<file path="src/rtl/pc_pkg.sv">
// Shared types for the program-counter unit: next-PC select codes,
// FSM states and the alignment helper.
package pc_pkg;

  typedef enum logic [2:0] {
    PC_SEQ    = 3'd0,
    PC_BRANCH = 3'd1,
    PC_JUMP   = 3'd2,
    PC_CALL   = 3'd3,
    PC_RET    = 3'd4,
    PC_TRAP   = 3'd5
  } pc_sel_t;

  typedef enum logic {
    BOOT = 1'b0,
    RUN  = 1'b1
  } pc_state_t;

  // Alignment bits for the default 4-byte step.
  localparam int ALIGN_BITS = $clog2(4);

  // Low-bit mask used to detect a misaligned target for a given step.
  function automatic logic [31:0] align_mask(input int step);
    return 32'(step - 1);
  endfunction

endpackage

</file>
<file path="src/rtl/pc_unit_return_stack.sv">
// Circular return-address LIFO. A push onto a full stack overwrites the
// oldest entry and the count saturates. The caller never pops when empty.
module return_stack #(
  parameter int W     = 32,
  parameter int DEPTH = 4
) (
  input  logic         clk,
  input  logic         clr_n,
  input  logic         push,
  input  logic         pop,
  input  logic [W-1:0] push_data,
  output logic [W-1:0] pop_data,
  output logic         empty,
  output logic         full
);

  localparam int PW = (DEPTH > 1) ? $clog2(DEPTH) : 1;
  localparam int CW = $clog2(DEPTH + 1);

  logic [W-1:0]  r_mem [DEPTH];
  logic [PW-1:0] r_ptr;   // next slot to write
  logic [CW-1:0] r_cnt;
  logic [PW-1:0] w_ptr_inc, w_ptr_dec;

  assign w_ptr_inc = (r_ptr == PW'(DEPTH - 1)) ? '0 : r_ptr + 1'b1;
  assign w_ptr_dec = (r_ptr == '0) ? PW'(DEPTH - 1) : r_ptr - 1'b1;
  assign pop_data  = r_mem[w_ptr_dec];
  assign empty     = (r_cnt == '0);
  assign full      = (r_cnt == CW'(DEPTH));

  // Pointer and occupancy; push wins if both were ever asserted.
  always_ff @(posedge clk or negedge clr_n) begin
    if (!clr_n) begin
      r_ptr <= '0;
      r_cnt <= '0;
    end else if (push) begin
      r_ptr <= w_ptr_inc;
      if (!full) r_cnt <= r_cnt + 1'b1;
    end else if (pop && !empty) begin
      r_ptr <= w_ptr_dec;
      r_cnt <= r_cnt - 1'b1;
    end
  end

  // Entry storage needs no reset; occupancy guards reads.
  always_ff @(posedge clk) begin
    if (push) r_mem[r_ptr] <= push_data;
  end

endmodule

</file>
<file path="src/rtl/pc_unit.sv">
// Program counter with internal next-PC selection, stall hold, one-cycle
// boot phase, alignment trap and optional return-address stack.
// Optional feature macro: PC_UNIT_RAS_EN (return stack for CALL/RET).
module pc_unit
  import pc_pkg::*;
#(
  parameter int           W         = 32,
  parameter int           STEP      = 4,
  parameter logic [W-1:0] RESET_VEC = 32'h0000_0000,
  parameter logic [W-1:0] TRAP_VEC  = 32'h0000_0100,
  parameter int           RAS_DEPTH = 4
) (
  input  logic         clk,
  input  logic         clr_n,
  input  logic         stall,
  input  logic [2:0]   sel,
  input  logic         br_taken,
  input  logic [W-1:0] offset,
  input  logic [W-1:0] target,
  output logic [W-1:0] pc,
  output logic [W-1:0] pc_plus,
  output logic         pc_valid,
  output logic         misalign,
  output logic         ras_err
);

  localparam logic [W-1:0] MASK = W'(align_mask(STEP));

  pc_state_t    r_state;
  logic [W-1:0] r_pc;
  logic         r_valid, r_mis, r_rerr;
  logic [W-1:0] w_cand, w_next;
  logic         w_check, w_mis, w_rerr, w_adv;

  assign w_adv   = (r_state == RUN) && !stall;
  assign pc      = r_pc;
  assign pc_plus = r_pc + W'(STEP);
  assign pc_valid = r_valid;
  assign misalign = r_mis;

`ifdef PC_UNIT_RAS_EN
  logic         w_push, w_pop, w_empty, w_unused_full;
  logic [W-1:0] w_pop_data;

  return_stack #(.W(W), .DEPTH(RAS_DEPTH)) u_ras (
    .clk       (clk),
    .clr_n     (clr_n),
    .push      (w_push && w_adv),
    .pop       (w_pop && w_adv),
    .push_data (pc_plus),
    .pop_data  (w_pop_data),
    .empty     (w_empty),
    .full      (w_unused_full)
  );
  assign ras_err = r_rerr;
`else
  assign ras_err = 1'b0;
`endif

  // Candidate target per select code, then alignment substitution.
  always_comb begin
    w_cand  = pc_plus;
    w_check = 1'b1;
    w_rerr  = 1'b0;
`ifdef PC_UNIT_RAS_EN
    w_push  = 1'b0;
    w_pop   = 1'b0;
`endif
    case (sel)
      PC_BRANCH: if (br_taken) w_cand = r_pc + offset;
      PC_JUMP:   w_cand = target;
      PC_CALL: begin
        w_cand = target;
`ifdef PC_UNIT_RAS_EN
        w_push = 1'b1;
`endif
      end
      PC_RET: begin
`ifdef PC_UNIT_RAS_EN
        if (w_empty) begin
          w_cand  = TRAP_VEC;
          w_check = 1'b0;
          w_rerr  = 1'b1;
        end else begin
          w_cand = w_pop_data;
          w_pop  = 1'b1;
        end
`else
        w_cand = target;
`endif
      end
      PC_TRAP: begin
        w_cand  = TRAP_VEC;
        w_check = 1'b0;
      end
      default: ;
    endcase
    w_mis  = w_check && ((w_cand & MASK) != '0);
    w_next = w_mis ? TRAP_VEC : w_cand;
  end

  // Boot/run sequencing, PC update and single-cycle error pulses.
  always_ff @(posedge clk or negedge clr_n) begin
    if (!clr_n) begin
      r_state <= BOOT;
      r_pc    <= RESET_VEC;
      r_valid <= 1'b0;
      r_mis   <= 1'b0;
      r_rerr  <= 1'b0;
    end else if (r_state == BOOT) begin
      r_state <= RUN;
      r_valid <= 1'b1;
      r_mis   <= 1'b0;
      r_rerr  <= 1'b0;
    end else if (stall) begin
      r_mis   <= 1'b0;
      r_rerr  <= 1'b0;
    end else begin
      r_pc    <= w_next;
      r_mis   <= w_mis;
      r_rerr  <= w_rerr;
    end
  end

`ifndef PC_UNIT_RAS_EN
  logic w_unused_rerr;
  assign w_unused_rerr = r_rerr;
`endif

endmodule

</file>
<file path="config.mk">
export PLATFORM = ihp-sg13g2
export DESIGN_NAME = pc_unit
export DESIGN_NICKNAME = d
export VERILOG_FILES = /design/src/rtl/pc_pkg.sv /design/src/rtl/pc_unit_return_stack.sv /design/src/rtl/pc_unit.sv
export SDC_FILE = /design/constraint.sdc
export NUM_CORES = 1
export LEC_CHECK = 0
export ABC_CLOCK_PERIOD_IN_PS = 1900
export BUFFER_PORTS_ARGS = -buffer_cell sg13g2_buf_2
export CORE_MARGIN = 20
export CORE_UTILIZATION = 45
export CTS_CLUSTER_DIAMETER = 40
export DETAILED_ROUTE_END_ITERATION = 16
export GPL_TIMING_DRIVEN = 0
export HOLD_SLACK_MARGIN = 0.08
export PLACE_DENSITY = 0.75
export SLEW_MARGIN = 10
export SYNTH_ARGS = -nofsm -noshare
export SYNTH_HDL_FRONTEND = slang
export SYNTH_SLANG_ARGS = --single-unit
</file>
<file path="constraint.sdc">
create_clock -name clk -period 1.9 [get_ports clk]
set_input_delay 0.095 -clock clk [delete_from_list [all_inputs] [get_ports clk]]
set_output_delay 0.095 -clock clk [all_outputs]
set_load 0.01 [all_outputs]
</file>
* Word level (Yosys, flattened, before mapping)
Index checks and enable logic that the tools add are counted.
Cells by class: $add $sub $neg 2, equal/unequal tests 5, mux-type cells 6, bitwise operators 1, reduce and logical (&&, ||, !) cells 4
Operator list (number):
- $pmux 32 s3 | 1
- $mux 32 | 2
- $add 32x3->32 const B | 1
- $add 32x32->32 | 1
- $reduce_bool 32->1 | 1
- $eq 3x2->1 const B | 2
- $eq 3x3->1 const B | 2
- $eq 3x1->1 const B | 1
- $mux 1 | 3
- $reduce_or 3->1 | 1
- $reduce_and 2->1 | 1
- $logic_and 1x1->1 | 1
- $not 1->1 | 1
Word-level totals: register bits 35, bits of input ports 71, output and inout bits 67, logic and storage cells 22

* Longest topological paths before layout
Gate-level depths: netlist of run 1.
word-level depth 7, gate-level depth with buffers 14, gate-level depth less buffers 10

* Least setup slack after synthesis of run 1
Ideal clock, no wire load.
path type register -> register, start point register r_pc[3], in the netlist pc[3], end point register r_pc[28], in the netlist pc[28], setup time 0.123 ns, data arrival time 1.795 ns, required time 1.777 ns, slack -0.017 ns, stages on the path, launching flop included 15, path buffers 4, clock period less this slack 1.917 ns, cell sequence dfrbpq_1 -> buf_16 -> and4_1 -> buf_8 -> nand4_1 -> buf_4 -> nor4_2 -> and3_1 -> buf_8 -> xnor2_1 -> mux2_1 -> a22oi_1 -> nand2b_2 -> o21ai_1 -> o21ai_1
Between the ends: word-level cells in the longest chain between the ends 4, elaborated cells on any way between the ends 5, those cells by class add/sub (2); mux (3)
Ends and longest elaborated chain:
- start, declared | line pc_unit.sv:30 | logic [W-1:0] r_pc;
- start signal, assigned | line pc_unit.sv:119 | r_pc <= w_next;
- $add 32x3->32 (*) | line pc_unit.sv:37 | assign pc_plus = r_pc + W'(STEP);
- net pc_plus[28] | line pc_unit.sv:21 | output logic [W-1:0] pc_plus,
- $mux 32 | line pc_unit.sv:70 | PC_BRANCH: if (br_taken) w_cand = r_pc + offset;
- $pmux 32 s3 (*) | line pc_unit.sv:69 | case (sel)
- $mux 32 (*) | line pc_unit.sv:99 | w_next = w_mis ? TRAP_VEC : w_cand;
Mark *: on every way through the listed nets, which the timed path passes. The rest lies on a longest branch. A chain may end at the register's enable or synchronous reset.

* Worst setup path after layout of run 1
start point register r_pc[2], in the netlist pc[2], end point output pc_plus[31]
Between the ends: word-level cells in the longest chain between the ends 1
Ends and longest elaborated chain (line):
- $add 32x3->32 | pc_unit.sv:37
- end, declared | pc_unit.sv:21
No other way between the ends.

==> results of run 1 <==
[registers in the layout, summed over array words and instances (netlist names)]
signal    flops
pc_valid      1
pc           30
r_state       1
misalign      1
[logic make-up after synthesis]
| kind of cell | Yosys count |
|---|---|
| xor gates and xnor gates | 69 |
| DFF | 33 |
| buffers and inverters | 106 |
| other | 2 |
| and+or+nand+nor | 249 |
| muxes | 6 |
| AOI/OAI and AO/OA | 191 |
[per-layer routing]
| metal | share of wire | GRT usage | up-vias | wire [um] |
|---|---|---|---|---|
| Metal5 | 0.0029 | 0 | - | 75 |
| Metal2 | 0.47 | 0.273 | 2613 | 12000 |
| Metal4 | 0.087 | 0 | 8 | 2240 |
| Metal1 | - | - | 2753 | - |
| Metal3 | 0.44 | 0.173 | 341 | 11300 |
[path summary, 6_finish.rpt]
path / from / to / slack, ns
worst max-delay path: pc[2] / pc_plus[31] / -0.04
max in group asynchronous: clr_n / pc[14] / 0.96
worst max register to register: pc[2] / pc[28] / -0.02
min in group asynchronous: clr_n / pc[24] / 0.30
worst min register to register: r_state / pc_valid / 0.29
worst min-delay path: target[19] / pc[19] / 0.12
[final cells by class]
cell class                 count  area share
multi-input combinational    515       0.525
buffer                        57      0.0713
inverter                      40      0.0212
timing repair buffer         224       0.203
tie                            6     0.00423
clock buffer                   9      0.0127
sequential                    33       0.159
clock inverter                 7     0.00370
[through the flow]
step,TNS [ns],instance area (um2),hold WS [ns],utilization
after floorplan,0,8020,0.192,-
after global placement,-0.128,9170,0.265,0.537
after detailed placement,-3.97,9440,0.270,0.552
after CTS,-0.0536,9830,0.103,0.575
after global routing,-1.39,10300,0.106,0.602
final,-0.0677,10300,0.116,0.602
[what timing repair did]
| action | 4_1_cts | 5_1_grt |
|---|---|---|
| resized for setup | 17 | 63 |
| pin swaps | 17 | 54 |
| hold buffers | 0 | 0 |
| endpoints found under the setup margin | 38 | 39 |
| setup buffers | 27 | 37 |
[synthesized netlist by cell type]
library cell,number
a21o_1,14
a21oi_1,48
a21oi_2,1
a221oi_1,19
a22oi_1,41
and2_1,19
and3_1,8
and4_1,6
and4_2,1
buf_1,31
buf_16,1
buf_2,8
buf_4,8
buf_8,18
dfrbpq_1,33
inv_1,40
mux2_1,5
mux2_2,1
nand2_1,62
nand2_2,1
nand2b_1,11
nand2b_2,1
nand3_1,27
nand3b_1,2
nand4_1,9
nor2_1,57
nor2_2,1
nor2b_1,4
nor3_1,23
nor3_2,1
nor4_1,3
nor4_2,1
o21ai_1,68
or2_1,10
or3_1,2
tiehi,1
tielo,1
xnor2_1,51
xor2_1,18
[critical path, stage by stage (launching register included)]
cell	delay [ns]
dfrbpq_2	0.20
buf_8	0.08
and4_1	0.17
buf_8	0.08
nand4_1	0.12
buf_4	0.12
nor4_2	0.17
and3_1	0.19
buf_8	0.09
nand4_1	0.11
xnor2_1	0.16
buf_2	0.13
[where the power goes]
| part | internal [mW] | switching, mW |
|---|---|---|
| Sequential | 1.07 | 0.0543 |
| Combinational | 0.671 | 0.789 |
| Clock | 0.185 | 0.221 |
| Total | 1.92 | 1.06 |
==> results.md, run 1 <==
* Placed cell count at 824
* Core Box Area at 17,100 um2
* Worst-path clk slew at 0.05 ns
* N_taps at 0
* First-pass detailed-route iteration total at 5
* Final Hold Viols at 0
* Die ar. at 30,000 um2
* Non-filler cells, final at 891
* Initial Utilization at 0.468
* Synth cell types at 39
* Initial antenna violation count at 0
* Top cells by area, synth: dfrbpq_1 (20%), xnor2_1 (9.3%), o21ai_1 (7.7%)
* Outcome: complete, but fails checks
* Mapped Area at 7990 um2
* Slew @ Worst Pin at 0.445 ns
* Vias in the first global route at 5,311
* Seq/Total Area, Yosys at 0.202
* Worst hold path type: input port to flop
* Top cell type's share of synthesized area at 0.202
* Final min period at 1.94 ns
* WS Path Type: flop to output pin
* Ports at 138
* Synth Instances at 656
* Simple-gate portion of the synthesized area at 0.273
* Clock Latency Late Sink at 0.24 ns
* Global placement routability congestion at 0.567
* Avg Inst Size Synth at 12.2 um2
* Sequential Area at 1640 um2
* Placement Setup Slack at -0.306 ns
* Setup crit start kind: flop
* TritonCTS buffer count at 9
* Area Overhead vs Synth at 28.8%
* Failing checks: setup timing
* Fillers at 1,001
* DRT iter0 DRCs at 470
* Max-fanout violation count at 0
* Post-synthesis xor/xnor area fraction at 0.125
* Setup-failing EPs final at 2
* Crit path max fanout at 5
* Hpwl dp at 20,000 um
* # rows at 34
* Fmax at 515 MHz
* VDD IR-drop max at 4.68 mV
* Clock root buffer master: buf_4
* Largest family of logic cells by synthesized area: simple AND/OR/NAND/NOR gates
* Remaining global-route overflow at 0
* Largest net degree at the start of global routing at 9
* H-tree depth at 3
* Max Clock Skew at 0.0110 ns
* Bufs on Longest Clock Path at 2
* Total Routing Usage GR at 0.109
* Die height at 173 um
* Syn. warnings at 1
* Commonest non-fill, non-tap cells in the layout: buf_2 (140), buf_1 (109), o21ai_1 (68)
* Max-slew headroom at 0.823
* Worst EP required at 1.80 ns
* Yosys reg bits at 33
* Die Wd at 173 um
* Buffers on Ports at 127
* Max Cap Violations at 0
* CTS Sinks at 33
* Compound-Gate Fraction of Synth Area at 0.246
* Final Total Pwr at 2.99 mW
* Routed vias/inst at 6.41
* Mux cell area share after synthesis at 0.0139
* Post-DRT Antenna Nets at 0
* Min-Delay Path Depth at 3
* RSZ-0062 raised after global routing: yes
* Power Density at 291 nW/um2
* Share of cells above drive strength 1 at 0.259
* Element type at the critical path end: output pin
* Critical Path AT at 1.85 ns
* N_diodes at 0
* Leakage power at 484 nW
* Setup ws final at -0.0430 ns
* CTS tree: done
* First-pass GRT wire length at 37,200 um
* Layout Nets at 957
* Routed WL at 25,600 um
* Drt drc at 0
* Leading area contributor after synthesis: dfrbpq_1
* Fin crit share at 1.02
* Pins Over Slew Limit at 0
* R2R depth at 14
* Area of the multi-input gates at 5400 um2
* Wire per inst at 28.8 um
* Commonest non-fill, non-tap cell in the layout: buf_2
* Vias after detailed routing at 5,715
(Power assumes the default switching activity.)
==> run 2, diff against run 1 <==
Settings changed: ABC_AREA set to 1, PLACE_DENSITY 0.75 to 0.74, RECOVER_POWER set to 50.
==> results.md, run 2 <==
* Commonest cells in the netlist: nand2_1 (160), inv_1 (78), o21ai_1 (55)
* Post-DRT Antenna Nets at 0
* Die ar. at 25,100 um2
* Fmax at 328 MHz
* Max stage delay on crit path at 0.21 ns
* Max Clock Skew at 0.00718 ns
* Hpwl dp at 14,800 um
* Commonest non-fill, non-tap cells in the layout: nand2_1 (144), buf_2 (129), buf_1 (109)
* Initial Utilization at 0.472
* CTS Sinks at 33
* Final min period at 3.05 ns
* Sequential Area at 1620 um2
* Most Frequent Cell on Critical Path: nor2_2
* WS Path Type: flop to output pin
* VDD IR-drop max at 4.04 mV
* RSZ-0062 raised after global routing: yes
* Core Box Area at 13,400 um2
* Utilization after layout at 0.640
* Placed cell count at 747
* Mapped Area at 6310 um2
* Setup crit start kind: flop
* Die height at 158 um
* Leading area contributor after synthesis: dfrbpq_1
* H-tree depth at 3
* Hold_sp: target[31]
* Worst hold slack at 0.153 ns
* Global placement routability congestion at 0.548
* Worst-path clk slew at 0.05 ns
* Initial antenna violation count at 0
* Pins Over Slew Limit at 0
* Syn. warnings at 1
* Bufs on Longest Clock Path at 2
* Max Cap Violations at 0
* Vias after detailed routing at 4,751
* Avg Inst Size Synth at 10.7 um2
* Share of cells above drive strength 1 at 0.241
* Fillers at 775
* Final Total Pwr at 2.62 mW
* Die Wd at 158 um
* Worst EP required at 1.80 ns
* Leakage power at 346 nW
* Crit path max fanout at 3
* Non-filler cells, final at 838
* Commonest non-fill, non-tap cell in the layout: nand2_1
* FF-to-FF setup slack at -1.12 ns
* N_taps at 0
* Top cell type's share of synthesized area at 0.256
* Setup ws final at -1.15 ns
* Slew @ Worst Pin at 0.346 ns
* First-pass GRT wire length at 31,400 um
* Clock Latency Late Sink at 0.23 ns
* Vias in the first global route at 4,844
* Synth cell types at 28
* Setup-failing EPs final at 34
* Fin crit share at 1.61
* Ys flop type: dfrbpq_1
* CTS tree: done
* Critical Path AT at 2.96 ns
* Final Hold Viols at 0
* Routed WL at 19,800 um
* Max-slew headroom at 0.862
* Buffers on Ports at 132
* Min-Delay Path Depth at 5
* Worst hold path type: input port to flop
* Top-count cell post-synth: nand2_1
* Number of flip-flops in the largest register at 30
* Reg-to-reg endpoint: pc[30]
* DRT iter0 DRCs at 416
* Hold Path End: pc[31]
* Failing checks: setup timing
* Total Routing Usage GR at 0.108
* R2R depth at 36
* Element type at the critical path end: output pin
* Max-fanout violation count at 0
* First-pass detailed-route iteration total at 6
* Synth Instances at 592
* Remaining global-route overflow at 0
* # rows at 30
* TritonCTS buffer count at 9
* Seq/Total Area, Yosys at 0.256
* Routed vias/inst at 5.67
* Power Density at 306 nW/um2
* Ports at 138
* Area of the multi-input gates at 4080 um2
* N_diodes at 0
* Outcome: complete, but fails checks
* Reg2reg start: pc[3]
* Clock root buffer master: buf_4
* Layout Nets at 904
* Area Overhead vs Synth at 35.7%
* Wire per inst at 23.6 um
* Largest net degree at the start of global routing at 9
* Slowest CP cell: dfrbpq_2
* Drt drc at 0
* Top cells by area, synth: dfrbpq_1 (26%), nand2_1 (18%), o21ai_1 (7.9%)
* Yosys reg bits at 33
==> run 2: worst max-delay path by stage <==
stage               start     endpoint  depth (start not counted)
floorplan           pc[3]       pc[30]                         34
global route        pc[3]  pc_plus[31]                         33
detailed placement  pc[3]       pc[30]                         34
CTS                 pc[2]  pc_plus[19]                         36
finish              pc[3]  pc_plus[30]                         32
global placement    pc[3]       pc[30]                         34
==> run 2: metrics by stage <==
step	setup slack, ns	area (um2)	setup TNS, ns
final	-1.15	8570	-25.90
after global routing	-1.43	8570	-34.09
after CTS	-1.16	8770	-30.93
after detailed placement	-1.35	7690	-20.82
after global placement	-1.27	7550	-18.88
after floorplan	-0.920	6350	-9.79
==> run 2: final cells by class <==
| class | count | share of cell area |
|---|---|---|
| Multi-Input combinational cell | 449 | 0.477 |
| Timing Repair Buffer | 226 | 0.232 |
| Sequential cell | 33 | 0.189 |
| Inverter | 88 | 0.0584 |
| Buffer | 20 | 0.0191 |
| Clock buffer | 9 | 0.0152 |
| Tie cell | 6 | 0.00508 |
| Clock inverter | 7 | 0.00445 |
==> run 2: power by group <==
part | internal (mW) | switching [mW]
sequential | 1.08 | 0.0778
clock | 0.185 | 0.201
combinational | 0.430 | 0.644
total | 1.70 | 0.923
==> run 2: timing repair <==
item                                    4_1_cts  5_1_grt
setup buffers                               127       20
gates resized for setup                       4       39
pin swaps                                    20       31
gates cloned                                  0        0
hold buffers                                  0        0
endpoints found under the setup margin       32       40
==> run 2: cells by family (layout without fill, tap and decap cells) <==
kind of cell              Yosys count  count (layout)  share of synthesized area
and+or+nand+nor                   300             300                      0.384
xor gates and xnor gates           33              33                     0.0759
DFF                                33              33                      0.256
buffers and inverters             108             350                      0.105
AOI/OAI and AO/OA                 116             116                      0.177
other                               2               6                    0.00230
==> run 2: worst max-delay path: cells and delay by family, from the launching register on <==
family / cells / cell delay [ns]
xor gates and xnor gates: 1 / 0.15
and+or+nand+nor: 21 / 1.76
DFF: 1 / 0.21
buffers and inverters: 10 / 0.60
==> run 2: layer usage <==
| metal | wire (um) | vias to the layer above | GRT usage | share of wire |
|---|---|---|---|---|
| Metal2 | 10400 | 2172 | 0.285 | 0.52 |
| Metal1 | - | 2382 | - | - |
| Metal3 | 8170 | 197 | 0.155 | 0.41 |
| Metal4 | 1250 | 0 | 0.00861 | 0.063 |
| Metal5 | 0 | - | 0 | 0 |
==> run 3, diff against run 2 <==
Settings changed: PLACE_DENSITY 0.74 to 0.75.
==> results.md, run 3 (synthesis gave the netlist of run 2 again) <==
* Most Frequent Cell on Critical Path: nor2_2
* Worst hold path type: input port to flop
* WL Metal3 at 7930 um
* Crit path max fanout at 3
* Global placement routability congestion at 0.547
* Worst-path clk slew at 0.05 ns
* Slowest CP cell: dfrbpq_2
* Final min period at 3.00 ns
* Setup crit start kind: flop
* Power Density at 307 nW/um2
* Vias in the first global route at 4,903
* Max-fanout violation count at 0
* Final Hold Viols at 0
* N_taps at 0
* Initial antenna violation count at 0
* Max Cap Violations at 0
* Vias after detailed routing at 4,766
* Metal2 wire length at 10,700 um
* DRT iter0 DRCs at 391
* Max stage delay on crit path at 0.20 ns
* Hold_sp: target[31]
* Wire per inst at 24.1 um
* RSZ-0062 raised after global routing: yes
* Number of flip-flops in the largest register at 30
* Hpwl dp at 15,000 um
* Element type at the critical path end: output pin
* Outcome: complete, but fails checks
* VDD IR-drop max at 12.8 mV
* Slew @ Worst Pin at 0.336 ns
* Worst EP required at 1.80 ns
* Reg-to-reg endpoint: pc[30]
* CTS Sinks at 33
* Bufs on Longest Clock Path at 2
* Critical Path AT at 2.91 ns
* Drt drc at 0
* Sequential power share at 0.441
* CTS tree: done
* WS Path Type: flop to output pin
* Routed vias/inst at 5.65
* N_diodes at 0
* # rows at 30
* Clock power share at 0.149
* Sw Ratio at 0.357
* Die height at 158 um
* Placed inst area at 7690 um2
* Comb pwr share at 0.411
* Layout Nets at 909
* Die ar. at 25,100 um2
* Post-DRT Antenna Nets at 0
* Post-layout instance area at 8580 um2
* Share of cells above drive strength 1 at 0.246
* Failing checks: setup timing
* Fmax at 333 MHz
* Setup-failing EPs final at 34
* Setup ws final at -1.10 ns
* Non-filler cells, final at 843
* TritonCTS buffer count at 9
* Min-Delay Path Depth at 5
* Hold Path End: pc[31]
* Clock root buffer master: buf_4
* Max-slew headroom at 0.866
* Initial Utilization at 0.472
* P_sw at 0.940 mW
* Total Routing Usage GR at 0.112
* Fin crit share at 1.58
* Int Pwr at 1.70 mW
* Metal4 wire length at 1560 um
* CTS Hold Bufs at 0
* Ports at 138
* Die Wd at 158 um
* First-pass detailed-route iteration total at 5
* Commonest non-fill, non-tap cells in the layout: nand2_1 (148), buf_2 (137), buf_1 (109)
* First-pass GRT wire length at 32,600 um
* R2R depth at 34
* Core Box Area at 13,400 um2
* Reg2reg start: pc[3]
* Buffers on Ports at 132
* H-tree depth at 3
* Leakage power at 339 nW
* Remaining global-route overflow at 0
* Max Clock Skew at 0.00644 ns
* Routed WL at 20,300 um
* Commonest non-fill, non-tap cell in the layout: nand2_1
* Clock Latency Late Sink at 0.23 ns
* Pins Over Slew Limit at 0
* Largest net degree at the start of global routing at 9
* Placed cell count at 747
* FF-to-FF setup slack at -1.09 ns
* Area Overhead vs Synth at 35.8%
==> run 3: worst max-delay path by stage <==
stage / cells after the start / end / slack, ns / from
after floorplan: 34 / pc[30] / -0.92 / pc[3]
after global placement: 34 / pc[30] / -1.26 / pc[3]
after detailed placement: 34 / pc[30] / -1.36 / pc[2]
after CTS: 30 / pc_plus[30] / -1.13 / pc[2]
after global routing: 30 / pc_plus[30] / -1.40 / pc[3]
final: 30 / pc_plus[30] / -1.10 / pc[3]
==> run 3: cell type report <==
cell class	instances	area, um2
fillers	791	4810
multi-input cells	449	4090
repair buffers	231	1990
flip-flops and latches	33	1620
inverters	88	501
plain buffers	20	163
clock buffers	9	131
tie cells	6	43.5
clock inverters	7	38.1
==> run 3: worst max-delay path: cells and delay by family, from the launching register on <==
kind / cells / cell delay, ns
buf+inv: 8 / 0.41
simple gates: 21 / 1.88
flops: 1 / 0.20
xor+xnor: 1 / 0.16
==> run 3: routing by layer <==
| metal | GRT usage | share of wire | vias up |
|---|---|---|---|
| Metal4 | 0.0154 | 0.077 | 8 |
| Metal1 | - | - | 2390 |
| Metal3 | 0.153 | 0.39 | 217 |
| Metal2 | 0.301 | 0.53 | 2151 |
| Metal5 | 0 | 0.0024 | - |
==> run 3: what timing repair did <==
| action | CTS | global route |
|---|---|---|
| pin swaps | 23 | 24 |
| setup buffers | 179 | 42 |
| setup endpoints to repair | 32 | 38 |
| gates resized for setup | 6 | 38 |
==> run 3: power by group through the flow <==
stage / sequential (mW) / combinational, mW / clock (mW)
2_1_floorplan: 1.18 / 0.603 / 0
3_3_place_gp: 1.17 / 0.967 / 0
3_5_place_dp: 1.17 / 1.01 / 0
4_1_cts: 1.16 / 1.03 / 0.396
5_1_grt: 1.17 / 1.20 / 0.426
6_report: 1.16 / 1.08 / 0.391
==> run 3: through the flow <==
step	worst slack [ns]	setup TNS [ns]	util	hold WS, ns	power [mW]
2_1_floorplan	-0.920	-9.79	-	0.192	1.78
3_3_place_gp	-1.26	-18.66	0.564	0.262	2.14
3_5_place_dp	-1.36	-20.88	0.574	0.265	2.18
4_1_cts	-1.13	-35.28	0.672	0.140	2.59
5_1_grt	-1.40	-34.31	0.641	0.150	2.79
6_report	-1.10	-24.93	0.641	0.156	2.64
